[src/rtl/mem_bus_arbiter_if.sv]
// rtl/mem_bus_arbiter_if.sv - icache/dcache/memory bus signals around the memory port arbiter
interface mem_bus_arbiter_if;
   logic [1:0]  proc2Imem_command;
   logic [31:0] proc2Imem_addr;
   logic [1:0]  proc2Dmem_command;
   logic [31:0] proc2Dmem_addr;
   logic [63:0] proc2Dmem_data;
   logic [3:0]  mem2proc_response;
   logic [63:0] mem2proc_data;
   logic [3:0]  mem2proc_tag;
   logic [1:0]  proc2mem_command;
   logic [31:0] proc2mem_addr;
   logic [63:0] proc2mem_data;
   logic [3:0]  Imem2proc_response;
   logic [63:0] Imem2proc_data;
   logic [3:0]  Imem2proc_tag;
   logic [3:0]  Dmem2proc_response;
   logic [63:0] Dmem2proc_data;
   logic [3:0]  Dmem2proc_tag;

   // slave is the arbiter; master is everything around it (both caches and memory)
   modport slave (
      input  proc2Imem_command, proc2Imem_addr, proc2Dmem_command, proc2Dmem_addr,
             proc2Dmem_data, mem2proc_response, mem2proc_data, mem2proc_tag,
      output proc2mem_command, proc2mem_addr, proc2mem_data,
             Imem2proc_response, Imem2proc_data, Imem2proc_tag,
             Dmem2proc_response, Dmem2proc_data, Dmem2proc_tag
   );

   modport master (
      output proc2Imem_command, proc2Imem_addr, proc2Dmem_command, proc2Dmem_addr,
             proc2Dmem_data, mem2proc_response, mem2proc_data, mem2proc_tag,
      input  proc2mem_command, proc2mem_addr, proc2mem_data,
             Imem2proc_response, Imem2proc_data, Imem2proc_tag,
             Dmem2proc_response, Dmem2proc_data, Dmem2proc_tag
   );
endinterface

[src/rtl/mem_bus_arbiter.sv]
// rtl/mem_bus_arbiter.sv - shares one memory port between icache and dcache and steers tagged returns
// Optional macro ARB_STATS_EN adds igrant/dgrant/conflict counters.
module mem_bus_arbiter #(
   parameter int MAX_STARVE = 4,
   parameter int NUM_TAGS   = 16,
   parameter int CNT_W      = 32
) (
   input  logic             clock,
   input  logic             reset,
   mem_bus_arbiter_if.slave bus
`ifdef ARB_STATS_EN
   ,
   output logic [CNT_W-1:0] igrant_count,
   output logic [CNT_W-1:0] dgrant_count,
   output logic [CNT_W-1:0] conflict_count
`endif
);
   localparam logic [1:0] BUS_NONE  = 2'd0;
   localparam logic [1:0] BUS_LOAD  = 2'd1;
   localparam logic [1:0] BUS_STORE = 2'd2;
   localparam logic [3:0] STARVE_LIM = 4'(MAX_STARVE);

   logic [3:0]          starve_cnt;
   logic [NUM_TAGS-1:0] tag_valid;
   logic [NUM_TAGS-1:0] tag_owner;   // 0 = icache, 1 = dcache

   logic i_req;
   logic d_req;
   logic force_i;
   logic grant_i;
   logic grant_d;
   logic accepted;
   logic alloc;
   logic ret_hit;

   assign i_req    = (bus.proc2Imem_command == BUS_LOAD);
   assign d_req    = (bus.proc2Dmem_command == BUS_LOAD) || (bus.proc2Dmem_command == BUS_STORE);
   assign force_i  = (starve_cnt >= STARVE_LIM) && i_req;
   assign grant_i  = i_req && (force_i || !d_req);
   assign grant_d  = d_req && !grant_i;
   assign accepted = (bus.mem2proc_response != 4'd0);

   // Stores are fire-and-forget: only accepted loads own a tag
   assign alloc    = accepted && (grant_i || (grant_d && bus.proc2Dmem_command == BUS_LOAD));
   assign ret_hit  = (bus.mem2proc_tag != 4'd0) && tag_valid[bus.mem2proc_tag];

   assign bus.proc2mem_command = grant_i ? BUS_LOAD :
                                 grant_d ? bus.proc2Dmem_command : BUS_NONE;
   assign bus.proc2mem_addr    = grant_i ? bus.proc2Imem_addr :
                                 grant_d ? bus.proc2Dmem_addr : 32'd0;
   assign bus.proc2mem_data    = (grant_d && bus.proc2Dmem_command == BUS_STORE) ?
                                 bus.proc2Dmem_data : 64'd0;

   assign bus.Imem2proc_response = grant_i ? bus.mem2proc_response : 4'd0;
   assign bus.Dmem2proc_response = grant_d ? bus.mem2proc_response : 4'd0;
   assign bus.Imem2proc_data     = bus.mem2proc_data;
   assign bus.Dmem2proc_data     = bus.mem2proc_data;
   assign bus.Imem2proc_tag      = (ret_hit && !tag_owner[bus.mem2proc_tag]) ? bus.mem2proc_tag : 4'd0;
   assign bus.Dmem2proc_tag      = (ret_hit &&  tag_owner[bus.mem2proc_tag]) ? bus.mem2proc_tag : 4'd0;

   always_ff @(posedge clock) begin
      if (reset) begin
         starve_cnt <= 4'd0;
         tag_valid  <= '0;
         tag_owner  <= '0;
      end else begin
         // A rejected icache grant neither clears nor advances the starvation count
         if (!i_req || (grant_i && accepted)) begin
            starve_cnt <= 4'd0;
         end else if (!grant_i && starve_cnt != 4'hF) begin
            starve_cnt <= starve_cnt + 4'd1;
         end
         // Allocation is written last so a same-cycle free+reuse of a tag keeps it valid
         if (ret_hit) begin
            tag_valid[bus.mem2proc_tag] <= 1'b0;
         end
         if (alloc) begin
            tag_valid[bus.mem2proc_response] <= 1'b1;
            tag_owner[bus.mem2proc_response] <= grant_d;
         end
      end
   end

`ifdef ARB_STATS_EN
   always_ff @(posedge clock) begin
      if (reset) begin
         igrant_count   <= '0;
         dgrant_count   <= '0;
         conflict_count <= '0;
      end else begin
         if (grant_i && accepted) begin
            igrant_count <= igrant_count + CNT_W'(1);
         end
         if (grant_d && accepted) begin
            dgrant_count <= dgrant_count + CNT_W'(1);
         end
         if (i_req && d_req) begin
            conflict_count <= conflict_count + CNT_W'(1);
         end
      end
   end
`endif
endmodule

[src/flat_wrapper.sv]
// flat-port wrapper written by rule: the top's interface ports become plain ports
module mem_bus_arbiter_flat 
#(
   parameter int MAX_STARVE = 4,
   parameter int NUM_TAGS   = 16,
   parameter int CNT_W      = 32
)
  (clock, reset, bus_proc2Imem_command, bus_proc2Imem_addr, bus_proc2Dmem_command, bus_proc2Dmem_addr, bus_proc2Dmem_data, bus_mem2proc_response, bus_mem2proc_data, bus_mem2proc_tag, bus_proc2mem_command, bus_proc2mem_addr, bus_proc2mem_data, bus_Imem2proc_response, bus_Imem2proc_data, bus_Imem2proc_tag, bus_Dmem2proc_response, bus_Dmem2proc_data, bus_Dmem2proc_tag);
  mem_bus_arbiter_if bus_i ();
  input  logic clock;
  input  logic reset;
  input wire logic [$bits(bus_i.proc2Imem_command)-1:0] bus_proc2Imem_command;
  input wire logic [$bits(bus_i.proc2Imem_addr)-1:0] bus_proc2Imem_addr;
  input wire logic [$bits(bus_i.proc2Dmem_command)-1:0] bus_proc2Dmem_command;
  input wire logic [$bits(bus_i.proc2Dmem_addr)-1:0] bus_proc2Dmem_addr;
  input wire logic [$bits(bus_i.proc2Dmem_data)-1:0] bus_proc2Dmem_data;
  input wire logic [$bits(bus_i.mem2proc_response)-1:0] bus_mem2proc_response;
  input wire logic [$bits(bus_i.mem2proc_data)-1:0] bus_mem2proc_data;
  input wire logic [$bits(bus_i.mem2proc_tag)-1:0] bus_mem2proc_tag;
  output wire logic [$bits(bus_i.proc2mem_command)-1:0] bus_proc2mem_command;
  output wire logic [$bits(bus_i.proc2mem_addr)-1:0] bus_proc2mem_addr;
  output wire logic [$bits(bus_i.proc2mem_data)-1:0] bus_proc2mem_data;
  output wire logic [$bits(bus_i.Imem2proc_response)-1:0] bus_Imem2proc_response;
  output wire logic [$bits(bus_i.Imem2proc_data)-1:0] bus_Imem2proc_data;
  output wire logic [$bits(bus_i.Imem2proc_tag)-1:0] bus_Imem2proc_tag;
  output wire logic [$bits(bus_i.Dmem2proc_response)-1:0] bus_Dmem2proc_response;
  output wire logic [$bits(bus_i.Dmem2proc_data)-1:0] bus_Dmem2proc_data;
  output wire logic [$bits(bus_i.Dmem2proc_tag)-1:0] bus_Dmem2proc_tag;
  assign bus_i.proc2Imem_command = bus_proc2Imem_command;
  assign bus_i.proc2Imem_addr = bus_proc2Imem_addr;
  assign bus_i.proc2Dmem_command = bus_proc2Dmem_command;
  assign bus_i.proc2Dmem_addr = bus_proc2Dmem_addr;
  assign bus_i.proc2Dmem_data = bus_proc2Dmem_data;
  assign bus_i.mem2proc_response = bus_mem2proc_response;
  assign bus_i.mem2proc_data = bus_mem2proc_data;
  assign bus_i.mem2proc_tag = bus_mem2proc_tag;
  assign bus_proc2mem_command = bus_i.proc2mem_command;
  assign bus_proc2mem_addr = bus_i.proc2mem_addr;
  assign bus_proc2mem_data = bus_i.proc2mem_data;
  assign bus_Imem2proc_response = bus_i.Imem2proc_response;
  assign bus_Imem2proc_data = bus_i.Imem2proc_data;
  assign bus_Imem2proc_tag = bus_i.Imem2proc_tag;
  assign bus_Dmem2proc_response = bus_i.Dmem2proc_response;
  assign bus_Dmem2proc_data = bus_i.Dmem2proc_data;
  assign bus_Dmem2proc_tag = bus_i.Dmem2proc_tag;
  mem_bus_arbiter #(.MAX_STARVE(MAX_STARVE), .NUM_TAGS(NUM_TAGS), .CNT_W(CNT_W)) u_core (.clock(clock), .reset(reset), .bus(bus_i));
endmodule
[config.mk]
export PLATFORM = asap7
export DESIGN_NAME = mem_bus_arbiter_flat
export DESIGN_NICKNAME = d
export VERILOG_FILES = /design/src/rtl/mem_bus_arbiter_if.sv /design/src/rtl/mem_bus_arbiter.sv /design/src/flat_wrapper.sv
export SDC_FILE = /design/constraint.sdc
export NUM_CORES = 1
export LEC_CHECK = 0
export ABC_AREA = 1
export ABC_CLOCK_PERIOD_IN_PS = 525
export BUFFER_PORTS_ARGS = -buffer_cell BUFx2_ASAP7_75t_R
export CORE_AREA = 1 1 14.3 14.5
export CORNER = BC
export DETAILED_ROUTE_END_ITERATION = 10
export DIE_AREA = 0 0 15.3 15.5
export GPL_TIMING_DRIVEN = 0
export PLACE_DENSITY = 0.85
export SLEW_MARGIN = 10
export SYNTH_ARGS = -nofsm -noshare
export SYNTH_HDL_FRONTEND = slang
export SYNTH_SLANG_ARGS = --single-unit
[constraint.sdc]
# times in ps, capacitances in fF
create_clock -name clock -period 525 [get_ports clock]
set_clock_uncertainty 5 [all_clocks]
set_input_delay 78.75 -clock clock [delete_from_list [all_inputs] [get_ports clock]]
set_output_delay 78.75 -clock clock [all_outputs]
set_load 0.5 [all_outputs]
Word level (Yosys, flattened, before mapping). Index checks and enable logic that the tools add are counted. Widths: inputs -> output; s select.

$add $sub $neg: 1. Order comparisons: 5. Eq/ne operators: 4. Multiplexer cells: 21. Bitwise operators: 3. Reductions and logical operators: 24.

Operator list (count): $mux 32 (2); $mux 64 (1); $mux 16 (3); $and 16x16->16 (1); $bwmux 16 (1); $mux 4 (4); $not 16->16 (1); $or 16x16->16 (1); $logic_and 1x1->1 (13); $lt 4x5->1 const B (2); $bmux 1 s4 (2); $demux 1 s4 (2); $ge 4x1->1 const B (2); $reduce_bool 4->1 (2); $add 4x1->4 const B (1); $eq 2x1->1 const B (2); $ge 4x3->1 const B (1); $logic_not 1->1 (4); $logic_or 1x1->1 (4); $mux 1 (4); $mux 2 (2); $ne 4x4->1 const B (1); $eq 2x2->1 const B (1); $reduce_or 2->1 (1).

Flip-flop bits (word level): 36. Input port bits: 206. Output and inout bits: 242.

Logic depth before layout (Yosys ltp). Gate-level depths: netlist of the first run.

Word-level depth: 11. Gate-level depth with buffers: 8. Mapped depth without buffers: 8.

Least setup slack after synthesis of the first run. No wires, ideal clock.

Kind: input-to-output. Start point: input bus_proc2Dmem_command[0]. End point: output bus_proc2mem_data[57]. Data arrival time: 200.9 ps. Setup slack: 240.3 ps. Stages: 7. Buffers on the path: 2. Path through: XNOR2x1 OAI21x1 INVx3 NOR2x2 BUFx12f BUFx6f AND3x4.

Cells in the longest elaborated chain, start to end: 9.

RTL lines: from (decl) (line flat_wrapper.sv:14) `input wire logic [$bits(bus_i.proc2Dmem_command)-1:0] bus_proc2Dmem_command;`; $eq 2x1->1 or $eq 2x2->1 (tied branches) (line mem_bus_arbiter.sv:37, mem_bus_arbiter.sv:51); $logic_or 1x1->1 (line mem_bus_arbiter.sv:37) `assign d_req = (bus.proc2Dmem_command == BUS_LOAD) || (bus.proc2Dmem_command == BUS_STORE);`; $logic_not 1->1 (line mem_bus_arbiter.sv:39) `assign grant_i = i_req && (force_i || !d_req);`; $logic_or 1x1->1 (line mem_bus_arbiter.sv:39); $logic_and 1x1->1 (line mem_bus_arbiter.sv:39); $logic_not 1->1 (line mem_bus_arbiter.sv:40) `assign grant_d = d_req && !grant_i;`; $logic_and 1x1->1 (line mem_bus_arbiter.sv:40); $logic_and 1x1->1 (*) (line mem_bus_arbiter.sv:51) `assign bus.proc2mem_data = (grant_d && bus.proc2Dmem_command == BUS_STORE) ?`; $mux 64 (*) (line mem_bus_arbiter.sv:51); to (decl) (line flat_wrapper.sv:22) `output wire logic [$bits(bus_i.proc2mem_data)-1:0] bus_proc2mem_data;`.

Mark *: on every way between the ends. The rest lies on a longest branch, timed or not.

Worst setup path after layout of the first run.
Start point: input bus_proc2Dmem_command[1]. End point: output bus_proc2mem_data[61].

The elaborated chain is that of the path after synthesis.

==> metrics.md, run 1 <==
| Metric | Value |
|---|---|
| Share of layout cells above drive strength 1 | `68.27%` |
| Rows | `49` |
| Top-count cell post-synth | `BUFx2` |
| Io pins | `around 450` |
| M2 WL | `625 µm` |
| Lkg Pwr | `around 0.058 µW` |
| Max Cap Viol | `0` |
| Antenna Violating Nets Remaining | `0` |
| CTS Sinks | `34` |
| TritonRoute pass-1 iters | `3` |
| Final Setup Violations | `0` |
| Multi-input logic area | `just under 40 µm²` |
| Slew at the pin closest to its max-slew limit | `52.30 ps` |
| Data required time of the worst path | `~440 ps` |
| Largest net degree at the start of global routing | `11` |
| Fin crit share | `64.37%` |
| Maximum clock rate | `between 2 and 3 GHz` |
| Vias per cell | `6.037` |
| Slew headroom | `between 80% and 90%` |
| Max IR drop VDD | `around 1.2 mV` |
| CP Capture Type | `output pin` |
| Synth top cells by count | `BUFx2, AND3x4, NAND2x1` |
| Synthesized area | `around 63 µm²` |
| Total length of routed M3 wires | `888 µm` |
| Critical Path AT | `254 ps` |
| Pwr/cell area | `3755 nW/µm²` |
| IO Port Bufs | `382` |
| Die Y | `15.50 µm` |
| Post-synthesis area per instance | `around 0.12 µm²` |
| Final core utilization | `a little over half` |
| Die width | `15.30 µm` |
| Synth Flop Type | `DFFHQNx1` |
| Kind of critical path | `in -> out` |
| Routability Congestion | `a little over 0.6` |
| Tmin final | `337.9 ps` |
| Post_cts resized | `0` |
| Wirelength per Cell | `approximately 2.1 µm` |
| Worst-path clk slew | `approximately 16 ps` |
| Final hold vios | `0` |
| Total die area | `237.2 µm²` |
| Setup TNS | `0 ps` |
| Unrepaired setup endpoints after global routing | `false` |
| CTS buffer count | `5` |
| ANT cells | `0` |
| Synth Instances | `543` |
| Syn_nets | `roughly 750` |
| Dpl hpwl | `between 1500 and 2000 µm` |
| WL M4 | `400 µm` |
| Core area | `approximately 180 µm²` |
| Post-synth top area cell | `AND3x4` |
| Total global-route track usage | `between 10% and 20%` |
| Max H-tree Level | `2` |
| CTS Hold Bufs | `0` |
| Seq/Total Area, Yosys | `~16%` |
| CTS tree | `built` |
| Synth warnings | `1` |
| Clock latency on the worst-skew pair | `just over 40 ps` |
| Final max-slew violation count | `0` |
| Initial Util | `a little over a third` |
| Global-route wire length before repair | `around 3200 µm` |
| Yosys reg bits | `34` |
| Final wirelength | `between 2000 and 2500 µm` |
| Sequential Area | `9.914 µm²` |
| DR DRC count | `0` |
| Vias in the first global route | `roughly 6200` |
| Number of post-CTS setup repair buffers | `0` |
| Via Count | `about 6200` |
| Worst-path fanout max | `10` |
| HP Class | `reg -> reg` |
| GRT overflow | `0` |
| Fill cells | `approximately 920` |
| Root Buffer | `BUFx4` |
| Final #Nets | `1138` |
| Area delta synth->final | `49.68%` |
| Worst setup SP type | `primary input` |
| Status | `completed` |
| Yosys top cell area share | `a little under a fifth` |
| Max Root-Sink Buffers | `2` |
| Netlist cell types | `27` |
| Async set-reset flop share out of synthesis | `0%` |
| Synth top area cells | `AND3x4, BUFx2, DFFHQNx1` |
| Detailed Route Iter0 Violations | `between 40 and 50` |
-- flip-flops by register name, summed over array words and instances (netlist names) --
register           cells
u_core.tag_owner      15
u_core.starve_cnt      4
u_core.tag_valid      15
-- report_power, final --
group	leakage [µW]	internal (µW)	total (µW)	switching [µW]
combinational	0.0522	113	193	80.5
sequential	0.00560	100	101	1.31
clock	0.000516	28.6	61.0	32.3
-- critical path: stages --
cell     delay (ps)
BUFx2            16
XNOR2x1          21
OAI21x1          21
INVx3            17
NOR2x2           19
BUFx12f          19
BUFx6f           19
AND3x4           20
BUFx2            13
-- cell families after synthesis --
family / count (synthesis) / share of synthesized area (%)
AOI/OAI and AO/OA: 109 / 20.05
xor gates and xnor gates: 2 / 0.5300
buffers and inverters: 198 / 23.11
DFF: 34 / 15.67
and+or+nand+nor: 200 / 40.65
-- worst paths after layout --
| path | from | to | slack [ps] | depth (start not counted) |
|---|---|---|---|---|
| setup / recovery | bus_proc2Dmem_command[1] | bus_proc2mem_data[61] | 187 | 9 |
| hold reg to reg | u_core.tag_owner[8] | u_core.tag_owner[8] | 32 | 1 |
| hold / removal | u_core.tag_owner[8] | u_core.tag_owner[8] | 32 | 1 |
| setup reg to reg | u_core.starve_cnt[2] | u_core.tag_owner[6] | 342 | 7 |
-- cell type report --
class                      count  share of cell area (%)
tap                           98                   3.017
inverter                      41                   1.940
buffer                       157                   13.50
timing repair buffer         382                   29.40
multi-input combinational    311                   40.90
clock inverter                 1                 0.07697
sequential                    34                   10.47
clock buffer                   7                  0.6927
-- stage by stage --
step	area [µm²]	setup slack [ps]	std cells	total power (µW)	hold slack (ps)
3_3_place_gp	93.98	190.5	1023	297.9	31.10
4_1_cts	94.71	189.2	1031	357.2	31.81
5_1_grt	94.71	177.4	1031	366.9	32.97
3_5_place_dp	93.98	190.7	1023	299.0	31.35
6_report	94.71	187.1	1031	355.6	31.91
2_1_floorplan	63.28	240.3	543	216.1	30.13
-- per-layer routing --
metal  vias to the layer above  GRT usage (%)  share of wire [%]
M7                           -              0                  0
M4                         261          9.140                 19
M2                        2935          18.00                 29
M1                        2437              -                  -
M5                           0          5.846                 11
M6                           0              0                  0
M3                         591          19.31                 41
-- cells in the final DEF, fill, tap and decap left out, drive strengths merged --
master | Yosys | layout
OAI22 | 3 | 3
AOI21 | 33 | 33
XOR2 | 1 | 1
AO21 | 19 | 19
AND3 | 65 | 65
NAND2 | 46 | 46
INV | 41 | 42
BUF | 157 | 546
NOR2 | 43 | 43
OR3 | 1 | 1
NOR3 | 10 | 10
DFFHQN | 34 | 34
AO22 | 32 | 32
NAND3 | 10 | 10
OR2 | 5 | 5
XNOR2 | 1 | 1
OAI21 | 20 | 20
OA21 | 2 | 2
AND2 | 20 | 20
No activity file was read; power rests on OpenSTA's default activity.
==> inputs of run 2 (changes only) <==
- ABC_AREA: 1 -> 0
- ABC_CLOCK_PERIOD_IN_PS: 525 -> 320
- PLACE_DENSITY: 0.85 -> 0.8
- clock period: 525 -> 320 ps (I/O delays scaled with it)
==> metrics.md, run 2 <==
| Metric | Value |
|---|---|
| Synth top cells by count | `BUFx2, AND2x4, DFFHQNx1 (was BUFx2, AND3x4, NAND2x1)` |
| Largest net degree at the start of global routing | `11 (unchanged)` |
| Clock latency on the worst-skew pair | `41 ps (about the same)` |
| Pwr/cell area | `6560 nW/µm² (was 3755 nW/µm²)` |
| Dpl hpwl | `1774 µm (was 1998 µm)` |
| Final core utilization | `49.48% (was 54.11%)` |
| Io pins | `448 (unchanged)` |
| Unrepaired setup endpoints after global routing | `false (unchanged)` |
| Post-synthesis area per instance | `0.1115 µm² (was 0.1165 µm²)` |
| Routability Congestion | `0.5734 (was 0.6058)` |
| Max Root-Sink Buffers | `2 (unchanged)` |
| Global-route wire length before repair | `2867 µm (was 3160 µm)` |
| HP Class | `in -> reg (was reg -> reg)` |
| Lkg Pwr | `0.05757 µW (was 0.05830 µW)` |
| Fin crit share | `90.43%` |
| Maximum clock rate | `around 3.5 GHz` |
| Slew at the pin closest to its max-slew limit | `50.16 ps (was 52.30 ps)` |
| Via Count | `5903 (was 6224)` |
| Placed cells | `971 (was 1023)` |
| Post_cts resized | `0 (unchanged)` |
| Most frequent cells in the layout | `BUFx2, AND2x4, DFFHQNx1 (was BUFx2, AND3x4, NAND2x1)` |
| Vias per cell | `6.036 (was 6.037)` |
| Worst setup SP type | `flop (was primary input)` |
| Worst-path fanout max | `10 (unchanged)` |
| Slew headroom | `84.32% (was 83.66%)` |
| Area delta synth->final | `56.85% (was 49.68%)` |
| Vias in the first global route | `5692 (was 6178)` |
| Wirelength per Cell | `2.006 µm (was 2.087 µm)` |
| Synthesized area | `55.21 µm² (was 63.28 µm²)` |
| Status | `completed (unchanged)` |
| Commonest non-fill, non-tap cell in the layout | `BUFx2 (unchanged)` |
| Die width | `15.30 µm (unchanged)` |
| Max Cap Viol | `0 (unchanged)` |
| Max H-tree Level | `2 (unchanged)` |
| Syn_nets | `701 (was 749)` |
| Post-synthesis adder-cell area fraction | `0% (unchanged)` |
| Post-route cell area | `86.61 µm² (was 94.71 µm²)` |
| Total length of routed M3 wires | `685 µm (was 888 µm)` |
| Initial Util | `31.54% (was 36.15%)` |
| CP Capture Type | `output pin (unchanged)` |
| CTS tree | `built (unchanged)` |
| WL M4 | `415 µm (was 400 µm)` |
| Root Buffer | `BUFx4 (unchanged)` |
| Final wirelength | `1962 µm (was 2152 µm)` |
| Number of post-CTS setup repair buffers | `0 (unchanged)` |
| Area fraction in compound gates after synthesis | `22.37% (was 20.05%)` |
| Switch share | `27.33% (was 32.10%)` |
| Async set-reset flop share out of synthesis | `0% (unchanged)` |
| Yosys reg bits | `34 (unchanged)` |
| Share of layout cells above drive strength 1 | `75.34% (was 68.27%)` |
| Total global-route track usage | `9.422% (was 10.52%)` |
| Kind of critical path | `reg -> out (was in -> out)` |
| Detailed Route Iter0 Violations | `120 (was 42)` |
| IO Port Bufs | `378 (was 382)` |
| Total Power | `568.2 µW (was 355.6 µW)` |
| Top flop regs | `u_core.tag_owner (15), u_core.tag_valid (15), u_core.starve_cnt (4) (unchanged)` |
| Netlist cell types | `30 (was 27)` |
| Data required time of the worst path | `267 ps (was 441 ps)` |
| CTS buffer count | `5 (unchanged)` |
| Post-synthesis xor/xnor area fraction | `0.2905% (was 0.5300%)` |
| Final max-slew violation count | `0 (unchanged)` |
| Seq/Total Area, Yosys | `17.96% (was 15.67%)` |
| Post-synth top area cell | `BUFx2 (was AND3x4)` |
| Final Setup Violations | `0 (unchanged)` |
| Rows | `49 (unchanged)` |
| Setup TNS | `0 ps (unchanged)` |
| TritonRoute pass-1 iters | `2 (was 3)` |
| Int Power | `412.8 µW (was 241.4 µW)` |
| Final hold vios | `0 (unchanged)` |
| Placed Area | `85.63 µm² (was 93.98 µm²)` |
| Clock power share | `23.3% (was 17.1%)` |
| Yosys top cell area share | `19.41% (was 18.06%)` |
| Synth warnings | `1 (unchanged)` |
| Core area | `175.0 µm² (unchanged)` |
| Fill cells | `913 (was 918)` |
| Total die area | `237.2 µm² (unchanged)` |
| Simple-Gate Fraction of Synth Area | `34.46% (was 40.65%)` |
| Synth Flop Type | `DFFHQNx1 (unchanged)` |
| CTS Sinks | `34 (unchanged)` |
| Max IR drop VDD | `1.943 mV (was 1.226 mV)` |
| Die Y | `15.50 µm (unchanged)` |
| Critical Path AT | `236 ps (was 254 ps)` |
| Top-count cell post-synth | `BUFx2 (unchanged)` |
| CTS Hold Bufs | `0 (unchanged)` |
| Worst-path clk slew | `16 ps (about the same)` |
| Antenna Violating Nets Remaining | `0 (unchanged)` |
| Tmin final | `~290 ps` |
| Largest family of logic cells by synthesized area | `simple AND/OR/NAND/NOR gates (unchanged)` |
| Sequential share of power | `29.3% (was 28.5%)` |
| ANT cells | `0 (unchanged)` |
| Synth Instances | `495 (was 543)` |
| Logic pwr share | `47.4% (was 54.3%)` |
| DR DRC count | `0 (unchanged)` |
| Reg2reg setup slack | `124 ps (was 342 ps)` |
| GRT overflow | `0 (unchanged)` |
| Finished Layout Cells | `978 (was 1031)` |
| M2 WL | `630 µm (was 625 µm)` |
| Synth top area cells | `BUFx2, DFFHQNx1, AND2x4 (was AND3x4, BUFx2, DFFHQNx1)` |
| Final #Nets | `1086 (was 1138)` |
| Net switching power | `155.3 µW (was 114.1 µW)` |
[run 2: metrics by stage]
stage / setup WS, ps / hold WS (ps)
after global routing: 25.08 / 20.38
after floorplan: 79.79 / 38.70
after CTS: 33.26 / 19.67
after global placement: 39.02 / 40.02
after detailed placement: 38.20 / 40.18
final: 30.64 / 19.78
[run 2: area by class of cell]
type	instances	area [µm²]	area share, %
buffer	158	12.76	14.73
clock buffer	7	0.9769	1.128
inverter	23	1.006	1.162
multi-input combinational	280	31.54	36.41
sequential	34	9.914	11.45
tap	98	2.858	3.300
timing repair buffer	378	27.56	31.82
[run 2: final timing paths]
| kind | endpoint | start | depth (start not counted) |
|---|---|---|---|
| setup / recovery | bus_proc2mem_data[36] | u_core.starve_cnt[3] | 7 |
| hold / removal | u_core.tag_valid[2] | reset | 2 |
| setup reg to reg | u_core.tag_owner[2] | u_core.starve_cnt[3] | 5 |
| hold reg to reg | u_core.tag_owner[4] | u_core.tag_owner[4] | 2 |
[run 2: power groups by stage]
stage,registers (µW),logic [µW],clock network [µW]
after floorplan,172,144,0
after global placement,172,269,0
after detailed placement,172,271,0
after CTS,166,272,133
after global routing,166,282,137
final,166,269,133
[run 2: worst max-delay path: stages, from the launching register on]
cell and delay (ps):
DFFHQNx1 58, NAND3x2 17, NAND3x2 25, AND3x2 28
BUFx12f 18, BUFx12f 16, AND2x4 14, BUFx2 13
[run 2: layer usage]
metal / global-route usage, % / up-vias / part of all wire (%)
M3: 14.53 / 632 / 35
M1: - / 2311 / -
M4: 8.599 / 264 / 21
M6: 0 / 0 / 0
M2: 18.69 / 2692 / 32
M5: 5.692 / 4 / 12
M7: 0 / - / 0
[run 2: kinds of logic (layout without fill, tap and decap cells)]
family                 after synthesis  after routing
AND/OR/NAND/NOR                    173            173
AO/OA/AOI/OAI                      106            106
flip-flops                          34             34
buffers and inverters              181            566
XOR/XNOR                             1              1
